===== config.mk =====
export PLATFORM = asap7
export DESIGN_NAME = sa_result_drain
export DESIGN_NICKNAME = d
export VERILOG_FILES = /design/src/rtl/sa_pkg.sv /design/src/rtl/sa_col_fifo.sv /design/src/rtl/sa_result_drain.sv
export SDC_FILE = /design/constraint.sdc
export NUM_CORES = 1
export LEC_CHECK = 0
export BUFFER_PORTS_ARGS = -buffer_cell BUFx2_ASAP7_75t_R
export CAP_MARGIN = 20
export CELL_PAD_IN_SITES_DETAIL_PLACEMENT = 1
export CELL_PAD_IN_SITES_GLOBAL_PLACEMENT = 1
export CORE_MARGIN = 0.75
export CORE_UTILIZATION = 54
export CORNER = BC
export CTS_CLUSTER_DIAMETER = 15
export CTS_CLUSTER_SIZE = 25
export DETAILED_ROUTE_END_ITERATION = 10
export HOLD_SLACK_MARGIN = 5.0
export PLACE_DENSITY_LB_ADDON = 0.3
export SYNTH_ARGS = -nofsm -noshare
export SYNTH_HDL_FRONTEND = slang
export SYNTH_HIERARCHICAL = 1
export SYNTH_MINIMUM_KEEP_SIZE = 0
export SYNTH_SLANG_ARGS = --single-unit

===== constraint.sdc =====
# times in ps, capacitances in fF
create_clock -name clk -period 1150 [get_ports clk]
set_input_delay 230 -clock clk [delete_from_list [all_inputs] [get_ports clk]]
set_output_delay 230 -clock clk [all_outputs]
set_load 10 [all_outputs]

===== src/rtl/sa_pkg.sv =====
// Shared types and constants for the systolic-array result path.
package sa_pkg;

   localparam int SA_ADD_BW   = 32;
   localparam int SA_SIGN_BIT = SA_ADD_BW - 1;
   localparam int SA_COL_BW   = 8;

   typedef logic [SA_ADD_BW-1:0] bfp32_t;

   typedef struct packed {
      bfp32_t               data;
      logic [SA_COL_BW-1:0] col;
      logic                 last;
   } sa_word_t;

   // Clamp negative results to zero; the sign bit alone decides.
   function automatic bfp32_t sa_relu(input bfp32_t w);
      return w[SA_SIGN_BIT] ? '0 : w;
   endfunction

endpackage


===== src/rtl/sa_col_fifo.sv =====
// Single-clock per-column deskew FIFO with occupancy count and synchronous flush.
module sa_col_fifo
   import sa_pkg::*;
#(
   parameter int W     = SA_ADD_BW,
   parameter int DEPTH = 8,
   localparam int AW   = $clog2(DEPTH),
   localparam int CW   = AW + 1
) (
   input  logic          clk,
   input  logic          rst,
   input  logic          flush,
   input  logic          push,
   input  logic          pop,
   input  logic [W-1:0]  din,
   output logic [W-1:0]  dout,
   output logic [CW-1:0] count,
   output logic          full,
   output logic          empty
);

   logic [W-1:0]  mem [DEPTH];
   logic [AW-1:0] wr_ptr;
   logic [AW-1:0] rd_ptr;
   logic          do_push;
   logic          do_pop;

   assign full    = (count == CW'(DEPTH));
   assign empty   = (count == '0);
   assign do_push = push & ~full & ~flush;
   assign do_pop  = pop & ~empty & ~flush;
   assign dout    = mem[rd_ptr];

   always_ff @(posedge clk or negedge rst) begin
      if (!rst) begin
         wr_ptr <= '0;
         rd_ptr <= '0;
         count  <= '0;
      end else if (flush) begin
         wr_ptr <= '0;
         rd_ptr <= '0;
         count  <= '0;
      end else begin
         if (do_push) wr_ptr <= wr_ptr + AW'(1);
         if (do_pop)  rd_ptr <= rd_ptr + AW'(1);
         case ({do_push, do_pop})
            2'b10:   count <= count + CW'(1);
            2'b01:   count <= count - CW'(1);
            default: count <= count;
         endcase
      end
   end

   always_ff @(posedge clk) begin
      if (do_push) mem[wr_ptr] <= din;
   end

endmodule


===== src/rtl/sa_result_drain.sv =====
// Bottom-edge result collector: deskews column streams into rows and serializes them.
// Optional SA_DRAIN_RELU_EN zeroes negative words at the output mux.
//
// state | meaning
// IDLE  | no row held; waiting for every column FIFO to be non-empty
// EMIT  | row register presenting word col_q on the output stream
module sa_result_drain
   import sa_pkg::*;
#(
   parameter int N_COLS     = 4,
   parameter int ADD_BW     = SA_ADD_BW,
   parameter int FIFO_DEPTH = 8,
   parameter int CNT_BW     = 16,
   localparam int COL_W     = $clog2(N_COLS)
) (
   input  logic                     clk,
   input  logic                     rst,
   input  logic                     i_start,
   input  logic [CNT_BW-1:0]        i_rows,
   input  logic [N_COLS-1:0]        i_col_valid,
   input  logic [N_COLS*ADD_BW-1:0] i_col_data,
   output logic                     o_stall,
   output logic                     o_valid,
   input  logic                     i_ready,
   output logic [ADD_BW-1:0]        o_data,
   output logic [COL_W-1:0]         o_col,
   output logic                     o_last,
   output logic                     o_done,
   output logic                     o_overflow
);

   localparam int FCW      = $clog2(FIFO_DEPTH) + 1;
   localparam int STALL_TH = FIFO_DEPTH - N_COLS;

   typedef enum logic {IDLE, EMIT} state_t;

   state_t              state_q, state_d;
   logic [COL_W-1:0]    col_q, col_d;
   logic [ADD_BW-1:0]   row_q [N_COLS];
   logic [CNT_BW-1:0]   rows_q;
   logic [CNT_BW-1:0]   row_cnt_q;
   logic                done_seen_q;
   logic                pop;
   logic                row_done;
   logic                row_ready;
   logic                last;
   logic                hs;
   logic                final_row;
   logic [N_COLS-1:0]   push_v;
   logic [N_COLS-1:0]   fifo_full;
   logic [N_COLS-1:0]   fifo_empty;
   logic [ADD_BW-1:0]   fifo_dout [N_COLS];
   logic [FCW-1:0]      fifo_cnt  [N_COLS];
   bfp32_t              cur_word;

   // Strobes coinciding with a restart belong to the previous matrix.
   assign push_v = i_col_valid & {N_COLS{~i_start}};

   for (genvar c = 0; c < N_COLS; c++) begin : g_col
      sa_col_fifo #(.W(ADD_BW), .DEPTH(FIFO_DEPTH)) u_fifo (
         .clk   (clk),
         .rst   (rst),
         .flush (i_start),
         .push  (push_v[c]),
         .pop   (pop),
         .din   (i_col_data[c*ADD_BW +: ADD_BW]),
         .dout  (fifo_dout[c]),
         .count (fifo_cnt[c]),
         .full  (fifo_full[c]),
         .empty (fifo_empty[c])
      );
   end

   assign row_ready = ~|fifo_empty;
   assign last      = (col_q == COL_W'(N_COLS - 1));
   assign o_valid   = (state_q == EMIT);
   assign hs        = o_valid & i_ready;
   assign o_col     = col_q;
   assign o_last    = o_valid & last;
   assign cur_word  = row_q[col_q];
   assign final_row = (rows_q != '0) && (row_cnt_q == rows_q - CNT_BW'(1)) && !done_seen_q;

`ifdef SA_DRAIN_RELU_EN
   assign o_data = sa_relu(cur_word);
`else
   assign o_data = cur_word;
`endif

   always_comb begin
      o_stall = 1'b0;
      for (int c = 0; c < N_COLS; c++) begin
         if (fifo_cnt[c] >= FCW'(STALL_TH)) o_stall = 1'b1;
      end
   end

   always_comb begin
      state_d  = state_q;
      col_d    = col_q;
      pop      = 1'b0;
      row_done = 1'b0;
      case (state_q)
         IDLE: begin
            if (row_ready) begin
               pop     = 1'b1;
               col_d   = '0;
               state_d = EMIT;
            end
         end
         EMIT: begin
            if (hs) begin
               if (!last) begin
                  col_d = col_q + COL_W'(1);
               end else begin
                  row_done = 1'b1;
                  col_d    = '0;
                  if (row_ready) pop = 1'b1;
                  else           state_d = IDLE;
               end
            end
         end
         default: state_d = IDLE;
      endcase
      if (i_start) begin
         state_d  = IDLE;
         col_d    = '0;
         pop      = 1'b0;
         row_done = 1'b0;
      end
   end

   always_ff @(posedge clk or negedge rst) begin
      if (!rst) begin
         state_q <= IDLE;
         col_q   <= '0;
         for (int c = 0; c < N_COLS; c++) row_q[c] <= '0;
      end else begin
         state_q <= state_d;
         col_q   <= col_d;
         if (pop) begin
            for (int c = 0; c < N_COLS; c++) row_q[c] <= fifo_dout[c];
         end
      end
   end

   // Row counter freezes once the final row is signalled so o_done fires once.
   always_ff @(posedge clk or negedge rst) begin
      if (!rst) begin
         rows_q      <= '0;
         row_cnt_q   <= '0;
         done_seen_q <= 1'b0;
         o_done      <= 1'b0;
         o_overflow  <= 1'b0;
      end else if (i_start) begin
         rows_q      <= i_rows;
         row_cnt_q   <= '0;
         done_seen_q <= 1'b0;
         o_done      <= 1'b0;
         o_overflow  <= 1'b0;
      end else begin
         o_done <= row_done & final_row;
         if (row_done) begin
            if (final_row)         done_seen_q <= 1'b1;
            else if (!done_seen_q) row_cnt_q   <= row_cnt_q + CNT_BW'(1);
         end
         if (|(push_v & fifo_full)) o_overflow <= 1'b1;
      end
   end

endmodule


# Word-level counts from Yosys, hierarchy flattened
# Memories as Yosys holds them, arrays and structs flattened. A register that Yosys moved wholly into a read port is not among the register bits.
# Cells that the tools add are included.
[classes] n_addsub=19 n_mul=0 div_mod_pow=0 n_lt_le_gt_ge=5 n_eq_ne=18 shift=0 muxes=67 bitwise_logic=32 reduce_logical=32
[ops] operator="binary-select mux 32 bit (select 2 bit)" count=1
[ops] operator="two-way mux 16 bit" count=4
[ops] operator="two-way mux 32 bit" count=2
[ops] operator="two-way mux 3 bit" count=16
[ops] operator="case mux 4 bit (2 select lines)" count=4
[ops] operator="two-way mux 1 bit" count=29
[ops] operator="adder 3 x 1 -> 3 bit, second input constant" count=8
[ops] operator="nonzero test 2 bit" count=11
[ops] operator="bitwise AND 1 bit" count=19
[ops] operator="adder 16 x 1 -> 16 bit, second input constant" count=1
[ops] operator="adder 4 x 1 -> 4 bit, second input constant" count=4
[ops] operator="equality test 16 bit" count=1
[ops] operator="equality test 4 bit, second input constant" count=4
[ops] operator="greater-or-equal comparator 4 x 3 -> 1 bit, second input constant" count=4
[ops] operator="zero test 4 bit" count=4
[ops] operator="two-way mux 4 bit" count=4
[ops] operator="nonzero test 16 bit" count=1
[ops] operator="subtractor 16 x 1 -> 16 bit, second input constant" count=1
[ops] operator="subtractor 4 x 1 -> 4 bit, second input constant" count=4
[ops] operator="nonzero test 3 bit" count=4
[ops] operator="equality test 2 bit, second input constant" count=5
[ops] operator="inverter 1 bit" count=10
[ops] operator="bitwise AND 4 bit" count=2
[ops] operator="equality test 2 x 1 -> 1 bit, second input constant" count=4
[ops] operator="14 further kinds" count=26
[totals] regBits=78 latchBits=0 mem_bits_rw=1024 mem_bits_ro=0 inputBits=152 out_inout_bits=39 wordCells=196 n_memories=4
[mem_list] memory="g_col[0].u_fifo.mem" words=8 word_bits=32 rd=1 rd_clocked_by_memory_dff=1 wr=1 line_no="sa_col_fifo.sv:22" text="logic [W-1:0] mem [DEPTH];"
[mem_list] memory="g_col[1].u_fifo.mem" words=8 word_bits=32 rd=1 rd_clocked_by_memory_dff=1 wr=1 line_no="sa_col_fifo.sv:22"
[mem_list] memory="g_col[2].u_fifo.mem" words=8 word_bits=32 rd=1 rd_clocked_by_memory_dff=1 wr=1 line_no="sa_col_fifo.sv:22"
[mem_list] memory="g_col[3].u_fifo.mem" words=8 word_bits=32 rd=1 rd_clocked_by_memory_dff=1 wr=1 line_no="sa_col_fifo.sv:22"

# Logic depth before layout (Yosys ltp)
# Gate-level depths: netlist of run 1.
[depth] depth_word=12 depth_mapped=18 depth_no_buf=14

# Modules after synthesis
# The synthesis of run 1 kept the hierarchy.
[modules_own_cells] mod="sa_col_fifo (g_col[0].u_fifo ...)" n_inst=3 cells_per_inst=1576 area_per_inst_um2=192.529 seq_area_each_um2=78.440
[modules_own_cells] mod="sa_col_fifo (g_col[3].u_fifo)" n_inst=1 cells_per_inst=1625 area_per_inst_um2=197.690 seq_area_each_um2=78.440
[modules_own_cells] mod="sa_result_drain" n_inst=1 cells_per_inst=929 area_per_inst_um2=133.028 seq_area_each_um2=62.927

# Least setup slack after synthesis of run 1
# Ideal clock, no wire load.
[synth_path] path_type="input to register" startpoint="input port i_ready" endpoint="register g_col[0].u_fifo.count[2]" setup_ps=14.9 arrival_time_ps=525.4 required_time_ps=1135.1 setup_slack_ps=609.7 path_stages=16 path_buffers=3 cell_sequence="AND2x2 > AO21x1 > INVx1 > OR3x1 > INVx2 > BUFx2 > BUFx2 > INVx1 > OR3x1 > BUFx3 > NOR2x2 > FAx1 > INVx1 > AND3x1 > AO31x2 > AO221x1"
[synth_via] elab_chain_len=9 elab_cells_between_ends=11 classes_between="2 x eq/ne; 5 x mux; 3 x bitwise; 1 x reduce/logical"
[synth_lines] item="start, declared" line_no="sa_result_drain.sv:24" text="input logic i_ready,"
[synth_lines] item="bitwise AND 1 bit (*)" line_no="sa_result_drain.sv:77" text="assign hs = o_valid & i_ready;"
[synth_lines] item="two-way mux 1 bit (*)" line_no="sa_result_drain.sv:110" text="if (hs) begin"
[synth_lines] item="case mux 1 bit (2 select lines) (*)" line_no="sa_result_drain.sv:101" text="case (state_q)"
[synth_lines] item="two-way mux 1 bit (*)" line_no="sa_result_drain.sv:123" text="if (i_start) begin"
[synth_lines] item="net pop" line_no="sa_result_drain.sv:43" text="logic pop;"
[synth_lines] item="bitwise AND 1 bit (*) (2 in a row)" line_no="sa_col_fifo.sv:31" text="assign do_pop = pop & ~empty & ~flush;"
[synth_lines] item="equality test 2 x 1 -> 1 bit / equality test 2 bit (equally long branches)" line_no="sa_col_fifo.sv:46" text="case ({do_push, do_pop})"
[synth_lines] item="case mux 4 bit (2 select lines)" line_no="sa_col_fifo.sv:46"
[synth_lines] item="two-way mux 4 bit" line_no="sa_col_fifo.sv:39" text="end else if (flush) begin"
[synth_lines] item="end signal, assigned" line_no="sa_col_fifo.sv:47" text="2'b10: count <= count + CW'(1);"
[synth_lines] item="end signal, assigned" line_no="sa_col_fifo.sv:48" text="2'b01: count <= count - CW'(1);"
[synth_lines] item="end signal, assigned" line_no="sa_col_fifo.sv:49" text="default: count <= count;"
[synth_lines] item="end, declared" line_no="sa_col_fifo.sv:17" text="output logic [CW-1:0] count,"
# The timed path passes the listed nets; every way through them passes the cells marked *.
# A chain may end at the register's enable or synchronous reset.

# Worst setup path in the final report of run 1
[layout_path] startpoint="register col_q[0] (netlist: o_col[0])" endpoint="register g_col[2].u_fifo.count[2]"
[layout_via] elab_chain_len=10 elab_cells_between_ends=12 classes_between="3 x eq/ne; 6 x mux; 2 x bitwise; 1 x reduce/logical"
[layout_lines] item="start, declared" line_no="sa_result_drain.sv:38" text="logic [COL_W-1:0] col_q, col_d;"
[layout_lines] item="start signal, assigned" line_no="sa_result_drain.sv:138" text="col_q <= col_d;"
[layout_lines] item="equality test 2 bit (*)" line_no="sa_result_drain.sv:75" text="assign last = (col_q == COL_W'(N_COLS - 1));"
[layout_lines] item="two-way mux 1 bit (*)" line_no="sa_result_drain.sv:111" text="if (!last) begin"
[layout_lines] item="two-way mux 1 bit (*)" line_no="sa_result_drain.sv:110"
[layout_lines] item="case mux 1 bit (2 select lines) (*)" line_no="sa_result_drain.sv:101"
[layout_lines] item="two-way mux 1 bit (*)" line_no="sa_result_drain.sv:123"
[layout_lines] item="bitwise AND 1 bit (*) (2 in a row)" line_no="sa_col_fifo.sv:31"
[layout_lines] item="equality test 2 x 1 -> 1 bit / equality test 2 bit (equally long branches)" line_no="sa_col_fifo.sv:46"
[layout_lines] item="case mux 4 bit (2 select lines)" line_no="sa_col_fifo.sv:46"
[layout_lines] item="two-way mux 4 bit" line_no="sa_col_fifo.sv:39"
[layout_lines] item="end signal, assigned" line_no="sa_col_fifo.sv:47"
[layout_lines] item="end signal, assigned" line_no="sa_col_fifo.sv:48"
[layout_lines] item="end signal, assigned" line_no="sa_col_fifo.sv:49"
[layout_lines] item="end, declared" line_no="sa_col_fifo.sv:17"
# Mark *: on every way between the ends. The rest lies on a longest branch, timed or not.

==> results of run 1 <==
==> power by group through the flow <==
stage / Combinational, mW / Sequential (mW) / Clock [mW]
4_1_cts: 0.582 / 1.84 / 1.01
3_3_place_gp: 0.571 / 1.89 / 0
2_1_floorplan: 0.483 / 1.88 / 0
5_1_grt: 0.608 / 1.84 / 1.05
6_report: 0.584 / 1.84 / 1.01
3_5_place_dp: 0.578 / 1.89 / 0
==> flip-flops by register name, indices dropped and copies added (netlist names), 2 cells and up <==
| name | flops |
|---|---|
| g_col.u_fifo/count | 16 |
| row_q | 128 |
| o_col | 2 |
| g_col.u_fifo/wr_ptr | 12 |
| g_col.u_fifo/rd_ptr | 12 |
| g_col.u_fifo/mem | 1024 |
| row_cnt_q | 16 |
| rows_q | 16 |
==> path summary, 6_finish.rpt <==
| check | endpoint | slack [ps] | depth (start not counted) |
|---|---|---|---|
| min in group asynchronous | rows_q[2] | 175 | 1 |
| setup / recovery | g_col[2].u_fifo/count[2] | 391 | 14 |
| max in group asynchronous | row_q[61] | 803 | 2 |
| setup reg to reg | g_col[2].u_fifo/count[2] | 391 | 14 |
| hold reg to reg | g_col[2].u_fifo/mem[4][10] | 45 | 2 |
| hold / removal | g_col[2].u_fifo/mem[4][10] | 45 | 2 |
==> cell usage in the layout (no fill, tap or decap), drive strengths merged, types with 4 or more instances in the layout <==
cell,synthesis,layout
AND2,91,91
AND3,237,237
AND4,431,431
AND5,11,11
AO21,1354,1354
AO211,4,4
AO22,7,7
AO221,7,7
AO31,7,7
AOI21,296,296
BUF,664,317
DFFASRHQN,206,206
DFFHQN,1024,1024
FA,4,4
INV,1049,1049
NAND2,436,436
NAND3,12,12
NOR2,278,278
NOR3,4,4
OA21,271,271
OA211,428,428
OAI21,41,41
OAI22,4,4
OR2,37,37
OR3,166,166
OR4,155,155
OR5,12,12
TIEHI,5,206
XNOR2,22,22
XOR2,10,10
==> routing by layer <==
metal | vias to the layer above | part of all wire | global-route usage
M7 | - | 0 | 0
M6 | 0 | 0.00079 | 0.00110
M5 | 6 | 0.024 | 0.0238
M4 | 274 | 0.12 | 0.0369
M3 | 3881 | 0.49 | 0.306
M2 | 36800 | 0.37 | 0.349
M1 | 24200 | - | -
==> logic make-up after synthesis <==
kind of cell,synth area share
compound gates,0.270
xor+xnor,0.00573
fa+ha+maj,0.00104
buf+inv,0.115
flops,0.415
other cells,0.000241
simple gates,0.193
==> critical path, cell delays in order, from the launching register on <==
cell	delay [ps]
DFFASRHQNx1	120
INVx2	93
AND2x2	46
AO21x1	16
INVx1	9
OR3x1	83
INVx5	89
INVx1	56
OR3x1	37
NOR2x2	17
FAx1	29
INVx1	14
OR4x1	27
OA21x2	14
AO221x1	21
==> per-stage QoR <==
stage / power (mW) / std cells / setup slack (ps)
final: 3.43 / 7516 / 391
after global routing: 3.50 / 7516 / 377
after CTS: 3.43 / 7512 / 425
after detailed placement: 2.47 / 7437 / 415
after global placement: 2.46 / 7434 / 417
after floorplan: 2.36 / 7483 / 610
==> cell type report <==
class	count	area [µm²]	share of cell area
Timing Repair Buffer	244	20.7	0.0228
Clock buffer	73	18.7	0.0206
Inverter	1049	46.0	0.0506
Tap cell	378	11.0	0.0121
Sequential cell	1230	377	0.414
Clock inverter	2	0.671	0.000737
Tie cell	206	9.01	0.00991
Multi-Input combinational cell	4334	427	0.469
==> impl_metrics.env, run 1 <==
export IMPL_synthToLayoutAreaGrowth_pct=0.146
export IMPL_cts_root_buffer="BUFx8"
export IMPL_synth_async_reset_ratio=0.167
export IMPL_power_share_switching=0.271
export IMPL_nNetsFinal=7276
export IMPL_internal_power_mw=2.50
export IMPL_antenna_cells=0
export IMPL_wl_m3_mm=11.2
export IMPL_placed_area_um2=889
export IMPL_cts_buffer_depth=3
export IMPL_slew_limit_headroom=0.115
export IMPL_grt_usage=0.147
export IMPL_post_cts_resized=0
export IMPL_grt_pass1_wl_mm=33.9
export IMPL_pwr_share_seq=0.536
export IMPL_netlist_area_leader_share=0.329
export IMPL_finalSetupViolations=0
export IMPL_dr_pass1_iters=6
export IMPL_drt_wl_total_mm=22.9
export IMPL_worstSetupPathType="register to register"
export IMPL_die_x_um=42.5
export IMPL_fin_hold_ws_ps=44.9
export IMPL_crit_required_ps=1224
export IMPL_grt_max_degree=145
export IMPL_rsz0062_at_grt="no"
export IMPL_finalCriticalPeriod_ps=759
export IMPL_startpoint="o_col[0]"
export IMPL_place_gp_congestion=0.583
export IMPL_final_layout_size_suffix_gt1_frac=0.200
export IMPL_synth_area_um2=908
export IMPL_ys_ff_latch=1230
export IMPL_tns_ps=0
export IMPL_reg2reg_from="o_col[0]"
export IMPL_vias_per_cell=8.66
export IMPL_cts_tree="built"
export IMPL_ant_nets=0
export IMPL_coreArea_um2=1670
export IMPL_yosysTopAreaCell="DFFHQNx1"
export IMPL_drtIter0Drc=1767
export IMPL_cts_sinks=1230
export IMPL_netlist_instances=7282
export IMPL_synth_flop_cell="DFFHQNx1"
export IMPL_ys_top_cells_by_area="DFFHQNx1 (33%), AO21x1 (11%), DFFASRHQNx1 (8.6%)"
export IMPL_grt_pass1_vias=59500
export IMPL_synth_cell_types=51
export IMPL_hold_violations=0
export IMPL_start_kind="register"
export IMPL_finalClockSkew_ps=10.4
export IMPL_wl_m2_mm=8.41
export IMPL_drc_errors=0
export IMPL_dp_hpwl_mm=13.5
export IMPL_dieArea_um2=1810
export IMPL_die_height_um=42.5
export IMPL_path_clk_slew_ps=17
export IMPL_peakVddDrop_v=0.00182
export IMPL_postCtsSetupBuffers=0
export IMPL_synth_most_common_cell="AO21x1"
export IMPL_yosysSeqAreaShare=0.415
export IMPL_outcome="complete, no violations"
export IMPL_switching_power_uw=928
export IMPL_slew_viol_final=0
export IMPL_cp_arrival_ps=833
export IMPL_vias=65100
export IMPL_p_comb_frac=0.171
export IMPL_grt_remaining_overflow=0
export IMPL_portBuffers=190
export IMPL_num_io_pins=191
export IMPL_initial_core_util=0.544
export IMPL_timing_final_crit_share=0.660
export IMPL_finalCoreUtilization=0.544
export IMPL_p_clk_frac=0.293
export IMPL_row_count=151
export IMPL_postSynthAreaPerCell_um2=0.125
export IMPL_worstSkewPairLatency_ps=88
export IMPL_power_leakage_nw=587
export IMPL_cap_violations=0
export IMPL_crit_fanout=132
export IMPL_routedWlPerCell_um=3.05
export IMPL_yosysWarnings=36
export IMPL_cts_hold_buf=0
export IMPL_tightest_slew_ps=283
export IMPL_min_from="g_col[2].u_fifo/mem[4][10]"
export IMPL_stdcell_area_um2=910
export IMPL_numCtsBuffers=55
export IMPL_fmax_mhz=1320
export IMPL_critPathCaptureType="register"
export IMPL_power_density_nw_per_um2=3770
export IMPL_wl_m4_mm=2.71
export IMPL_htree_num_levels=2
export IMPL_hold_class="register to register"
export IMPL_fillCellCount=11800
export IMPL_yosys_top_cells_count="AO21x1 (1144), INVx1 (1043), DFFHQNx1 (1024), BUFx2 (479), NAND2x1 (436)"
Note: power is estimated with default switching activity, not from simulation.
==> run 2, diff against run 1 <==
ABC_AREA = 1   (was unset)
CORE_UTILIZATION = 46   (was 54)
clock period = 630 ps   (was 1150 ps; I/O delays follow)
==> run 2 against run 1 <==
Compared with the run above: cell count down 9.7%; sequential power up 110%; area after synthesis down 7.3%; critical path depth down 1; non-clock buffer count rose by 20; synthesized cell count decreased by 13%; sequential share of layout area grew 2.0 points; wire length is 15% lower; die area rose by 8.5%; combinational power grew to 4.7 times the previous value; register-to-register slack lost 220 ps.
==> impl_metrics.env, run 2 <==
export IMPL_outcome="complete, no violations"
export IMPL_slew_limit_headroom=0.208
export IMPL_ant_nets=0
export IMPL_final_layout_size_suffix_gt1_frac=0.226
export IMPL_ys_top_cells_by_area="DFFHQNx1 (35%), AO21x1 (15%), OA21x2 (11%)"
export IMPL_final_common_cell="AO21x1"
export IMPL_row_count=158
export IMPL_path_clk_slew_ps=20
export IMPL_peakVddDrop_v=0.00783
export IMPL_grt_pass1_vias=51200
export IMPL_dieArea_um2=1960
export IMPL_netlist_instances=6309
export IMPL_finalSetupViolations=0
export IMPL_cap_violations=0
export IMPL_postCtsSetupBuffers=0
export IMPL_synth_flop_cell="DFFHQNx1"
export IMPL_top_register="g_col.u_fifo/mem"
export IMPL_die_x_um=44.3
export IMPL_synthToLayoutAreaGrowth_pct=3.08
export IMPL_finalClockSkew_ps=11.4
export IMPL_grt_remaining_overflow=0
export IMPL_largest_reg_flops=1024
export IMPL_top_usage_layer="M2"
export IMPL_synth_async_reset_ratio=0.167
export IMPL_yosysWarnings=36
export IMPL_finalCriticalPeriod_ps=464
export IMPL_power_leakage_nw=559
export IMPL_nNetsFinal=6526
export IMPL_cts_sinks=1230
export IMPL_grt_max_degree=133
export IMPL_hold_violations=0
export IMPL_coreArea_um2=1820
export IMPL_ys_ff_latch=1230
export IMPL_cts_tree="built"
export IMPL_fmax_mhz=2160
export IMPL_start_kind="register"
export IMPL_m4_usage=0.0243
export IMPL_fin_hold_ws_ps=44.5
export IMPL_dr_pass1_iters=4
export IMPL_critPathCaptureType="register"
export IMPL_power_density_nw_per_um2=10300
export IMPL_grt_pass1_wl_mm=28.9
export IMPL_slew_viol_final=0
export IMPL_cp_arrival_ps=522
export IMPL_reg_top3="g_col.u_fifo/mem x1024, row_q x128"
export IMPL_initial_core_util=0.461
export IMPL_numCtsBuffers=55
export IMPL_grt_usage=0.115
export IMPL_crit_fanout=104
export IMPL_crit_required_ps=689
export IMPL_drtIter0Drc=1267
export IMPL_timing_final_crit_share=0.736
export IMPL_fillCellCount=11500
export IMPL_cts_root_buffer="BUFx16f"
export IMPL_synth_cell_types=41
export IMPL_multi_input_area_um2=404
export IMPL_tns_ps=0
export IMPL_yosys_top_cells_count="AO21x1 (1464), NAND2x1 (1045), DFFHQNx1 (1024), OA21x2 (903), NOR2x1 (413)"
export IMPL_cts_buffer_depth=3
export IMPL_num_io_pins=191
export IMPL_place_gp_congestion=0.574
export IMPL_tightest_slew_ps=253
export IMPL_grtUsagem2=0.274
export IMPL_antenna_cells=0
export IMPL_worstSkewPairLatency_ps=81
export IMPL_yosysSeqAreaShare=0.448
export IMPL_vias=54900
export IMPL_post_cts_resized=0
export IMPL_die_height_um=44.3
export IMPL_rsz0062_at_grt="no"
export IMPL_cts_hold_buf=0
export IMPL_portBuffers=190
export IMPL_synth_area_um2=842
export IMPL_worstSetupPathType="register to register"
export IMPL_drc_errors=0
export IMPL_drt_wl_total_mm=19.4
export IMPL_routedWlPerCell_um=2.86
export IMPL_hold_class="register to register"
export IMPL_vias_per_cell=8.09
export IMPL_htree_num_levels=2
export IMPL_m3_usage=0.241
export IMPL_postSynthAreaPerCell_um2=0.133
export IMPL_yosysTopAreaCell="DFFHQNx1"
export IMPL_seqCellArea_um2=377
export IMPL_netlist_area_leader_share=0.355
export IMPL_synth_most_common_cell="AO21x1"
export IMPL_layout_common_cells="AO21x1 (1464), NAND2x1 (1042), DFFHQNx1 (1024), OA21x2 (903), NOR2x1 (413)"
export IMPL_dp_hpwl_mm=12.2
==> run 2: worst paths after layout <==
| path | cells after the start | slack [ps] | startpoint | end |
|---|---|---|---|---|
| setup reg to reg | 13 | 166 | o_col[0] | g_col[2].u_fifo/count[3] |
| hold reg to reg | 2 | 45 | g_col[1].u_fifo/mem[5][4] | g_col[1].u_fifo/mem[5][4] |
| max in group asynchronous | 3 | 429 | rst | g_col[1].u_fifo/count[1] |
| min in group asynchronous | 1 | 61 | rst | row_q[42] |
| hold / removal | 2 | 45 | g_col[1].u_fifo/mem[5][4] | g_col[1].u_fifo/mem[5][4] |
| setup / recovery | 13 | 166 | o_col[0] | g_col[2].u_fifo/count[3] |
==> run 2: layout make-up <==
class / count / area share
Inverter: 357 / 0.0188
Clock buffer: 77 / 0.0297
Timing Repair Buffer: 264 / 0.0268
Sequential cell: 1230 / 0.434
Clock inverter: 3 / 0.000622
Tie cell: 206 / 0.0104
Multi-Input combinational cell: 4256 / 0.466
Tap cell: 396 / 0.0133
==> run 2: power breakdown <==
group / total [mW] / internal (mW) / switching, mW
Clock: 2.22 / 1.22 / 0.999
Combinational: 2.75 / 1.22 / 1.53
Sequential: 3.94 / 3.60 / 0.341
==> run 2: through the flow <==
step	total power, mW	setup WS (ps)	instance area, µm²	util	std cells
5_1_grt	9.12	156	868	0.475	6789
3_3_place_gp	6.75	162	840	0.460	6704
4_1_cts	8.93	178	867	0.475	6787
6_report	8.91	166	868	0.475	6789
3_5_place_dp	6.78	160	841	0.461	6707
2_1_floorplan	6.27	214	850	-	6510
==> run 2: kinds of logic (layout without fill, tap and decap cells) <==
family	after synthesis	in the layout	synth area share
AO/OA/AOI/OAI	2609	2609	0.299
AND/OR/NAND/NOR	1610	1610	0.174
flip-flops	1230	1230	0.448
buffers and inverters	818	701	0.0720
XOR/XNOR	33	33	0.00631
other	5	206	0.000260
adder cells (fa/ha/maj)	4	4	0.000970
==> run 2: critical path, cell delays in order, from the launching register on <==
cell and delay (ps):
DFFASRHQNx1 48, INVx2 67, NAND2x1 36, NOR2x1 28
NAND2x1 19, AOI21x1 37, BUFx6f 41, INVx1 28
NOR2x1 14, OAI21x1 10, OAI21x1 9, NAND2x1 13
XOR2x2 21, OAI21x1 8
==> run 2: layer usage <==
metal | vias to the layer above | part of all wire | routed length (µm)
M7 | - | 0 | 0
M6 | 0 | 0.0014 | 27
M5 | 4 | 0.025 | 476
M4 | 255 | 0.079 | 1540
M3 | 2150 | 0.49 | 9570
M2 | 31600 | 0.40 | 7810
M1 | 20900 | - | -
==> run 3, diff against run 2 <==
CORE_UTILIZATION = 51   (was 46)
clock period = 460 ps   (was 630 ps; I/O delays follow)
==> run 3 against run 2 <==
Compared with the run above: largest power group unchanged; worst setup slack worse by 130 ps; cell count is 0.32% higher; hold slack worse by 36 ps; sequential share of layout area is 0.22 points higher; critical path type is now register to output pin; global-route usage is 0.94 points higher; sequential cell count stayed put; non-clock buffer count is 39 higher.
==> impl_metrics.env, run 3 (synthesis gave the netlist of run 2 again) <==
export IMPL_p_comb_frac=0.320
export IMPL_synthToLayoutAreaGrowth_pct=2.55
export IMPL_worstSkewPairLatency_ps=87
export IMPL_slew_limit_headroom=0.00248
export IMPL_cts_buffer_depth=3
export IMPL_power_share_switching=0.331
export IMPL_top_usage_layer="M2"
export IMPL_vias=54800
export IMPL_multi_input_area_um2=404
export IMPL_final_layout_size_suffix_gt1_frac=0.231
export IMPL_cts_tree="built"
export IMPL_layout_common_cells="AO21x1 (1464), NAND2x1 (1042), DFFHQNx1 (1024), OA21x2 (903), NOR2x1 (413)"
export IMPL_crit_required_ps=368
export IMPL_grt_pass1_wl_mm=28.5
export IMPL_m3_usage=0.267
export IMPL_wl_m3_mm=9.47
export IMPL_seqCellArea_um2=377
export IMPL_internal_power_mw=7.77
export IMPL_path_clk_slew_ps=17
export IMPL_cap_violations=0
export IMPL_fin_hold_ws_ps=8.57
export IMPL_grt_max_degree=132
export IMPL_finalCriticalPeriod_ps=428
export IMPL_worstPathBufferInverterCount=4
export IMPL_power_density_nw_per_um2=13500
export IMPL_numCtsBuffers=55
export IMPL_total_power_mw=11.6
export IMPL_m4_usage=0.0228
export IMPL_tns_ps=0
export IMPL_stdcell_area_um2=863
export IMPL_wl_m4_mm=1.51
export IMPL_crit_fanout=34
export IMPL_top_register="g_col.u_fifo/mem"
export IMPL_critPathCaptureType="output pin"
export IMPL_antenna_cells=0
export IMPL_finalClockSkew_ps=11.7
export IMPL_cts_root_buffer="BUFx8"
export IMPL_htree_num_levels=2
export IMPL_grt_usage=0.125
export IMPL_final_common_cell="AO21x1"
export IMPL_largest_reg_flops=1024
export IMPL_placed_area_um2=843
export IMPL_vias_per_cell=8.05
export IMPL_start_kind="register"
export IMPL_fmax_mhz=2330
export IMPL_finalSetupViolations=0
export IMPL_nNetsFinal=6565
export IMPL_cp_top_family="buffers and inverters"
export IMPL_cp_slowest_cell="DFFASRHQNx1"
export IMPL_finalCoreUtilization=0.525
export IMPL_wl_m2_mm=7.37
export IMPL_postCtsSetupBuffers=0
export IMPL_outcome="complete, no violations"
export IMPL_grt_remaining_overflow=0
export IMPL_fillCellCount=10900
export IMPL_timing_final_crit_share=0.931
export IMPL_place_gp_congestion=0.559
export IMPL_crit_chain="BUFx3 > INVx1 > BUFx3 > AO21x1 > AO21x1 > NAND2x1 > BUFx2"
export IMPL_num_io_pins=191
export IMPL_hold_class="input pin to asynchronous set/reset pin"
export IMPL_die_height_um=42.1
export IMPL_worstSetupPathType="register to output pin"
export IMPL_drc_errors=0
export IMPL_cp_arrival_ps=336
export IMPL_row_count=150
export IMPL_dp_hpwl_mm=11.9
export IMPL_routedWlPerCell_um=2.75
export IMPL_rsz0062_at_grt="no"
export IMPL_drtIter0Drc=1178
export IMPL_p_clk_frac=0.216
export IMPL_switching_power_mw=3.85
export IMPL_coreArea_um2=1640
export IMPL_dieArea_um2=1770
export IMPL_pwr_share_seq=0.464
export IMPL_dr_pass1_iters=4
export IMPL_reg_top3="g_col.u_fifo/mem x1024, row_q x128"
export IMPL_ant_nets=0
export IMPL_slew_viol_final=0
export IMPL_portBuffers=190
export IMPL_cts_sinks=1230
export IMPL_drt_wl_total_mm=18.8
export IMPL_hold_violations=0
export IMPL_peakVddDrop_v=0.00606
export IMPL_grt_pass1_vias=51700
export IMPL_initial_core_util=0.512
export IMPL_cpPeakStageDelay_ps=40
export IMPL_grtUsagem2=0.298
export IMPL_tightest_slew_ps=319
export IMPL_power_leakage_nw=556
export IMPL_die_x_um=42.1
[run 3: changes by cell type in the layout (fill, tap and decap cells not counted), sizes merged]
cell / change
BUF: +43
CKINVDC: -1
[run 3: power by group through the flow]
stage	clock, mW	sequential, mW	combinational (mW)
after CTS	2.53	5.41	3.72
after floorplan	0	5.43	3.15
after detailed placement	0	5.54	3.70
final	2.51	5.40	3.72
after global placement	0	5.53	3.67
after global routing	2.63	5.43	3.86
[run 3: cell type report]
class / instances / area share
flip-flops and latches: 1230 / 0.436
inverters: 357 / 0.0189
clock buffers: 81 / 0.0224
well taps: 376 / 0.0127
tie cells: 206 / 0.0104
clock inverters: 2 / 0.000338
multi-input cells: 4256 / 0.469
repair buffers: 303 / 0.0303
[run 3: metrics by stage]
stage,worst slack [ps],instances
after detailed placement,44.1,6720
after CTS,34.1,6811
after floorplan,61.9,6510
final,31.6,6811
after global placement,48.4,6718
after global routing,16.8,6811
[run 3: path summary, 6_finish.rpt]
check / endpoint / slack [ps] / cells after the start / start
worst max-delay path: o_data[2] / 32 / 7 / o_col[1]
worst min-delay path: rows_q[6] / 9 / 1 / rst
worst max register to register: row_q[76] / 55 / 9 / g_col[1].u_fifo/count[3]
worst min register to register: g_col[2].u_fifo/mem[7][29] / 44 / 2 / g_col[2].u_fifo/mem[7][29]
max in group asynchronous: row_q[70] / 273 / 2 / rst
min in group clk: rows_q[12] / 17 / 2 / i_rows[12]
[run 3: layer usage]
metal  part of all wire  vias to the layer above
M1                    -                    21000
M2                 0.39                    31400
M3                 0.50                     2235
M4                0.080                      235
M5                0.022                        0
M6                    0                        0
M7                    0                        -
[run 3: what timing repair did]
| item | 4_1_cts | 5_1_grt |
|---|---|---|
| hold buffers | 8 | 0 |
| endpoints found under the setup margin | 0 | 0 |
| resized for setup | 0 | 0 |
| endpoints found under the hold margin | 8 | 0 |
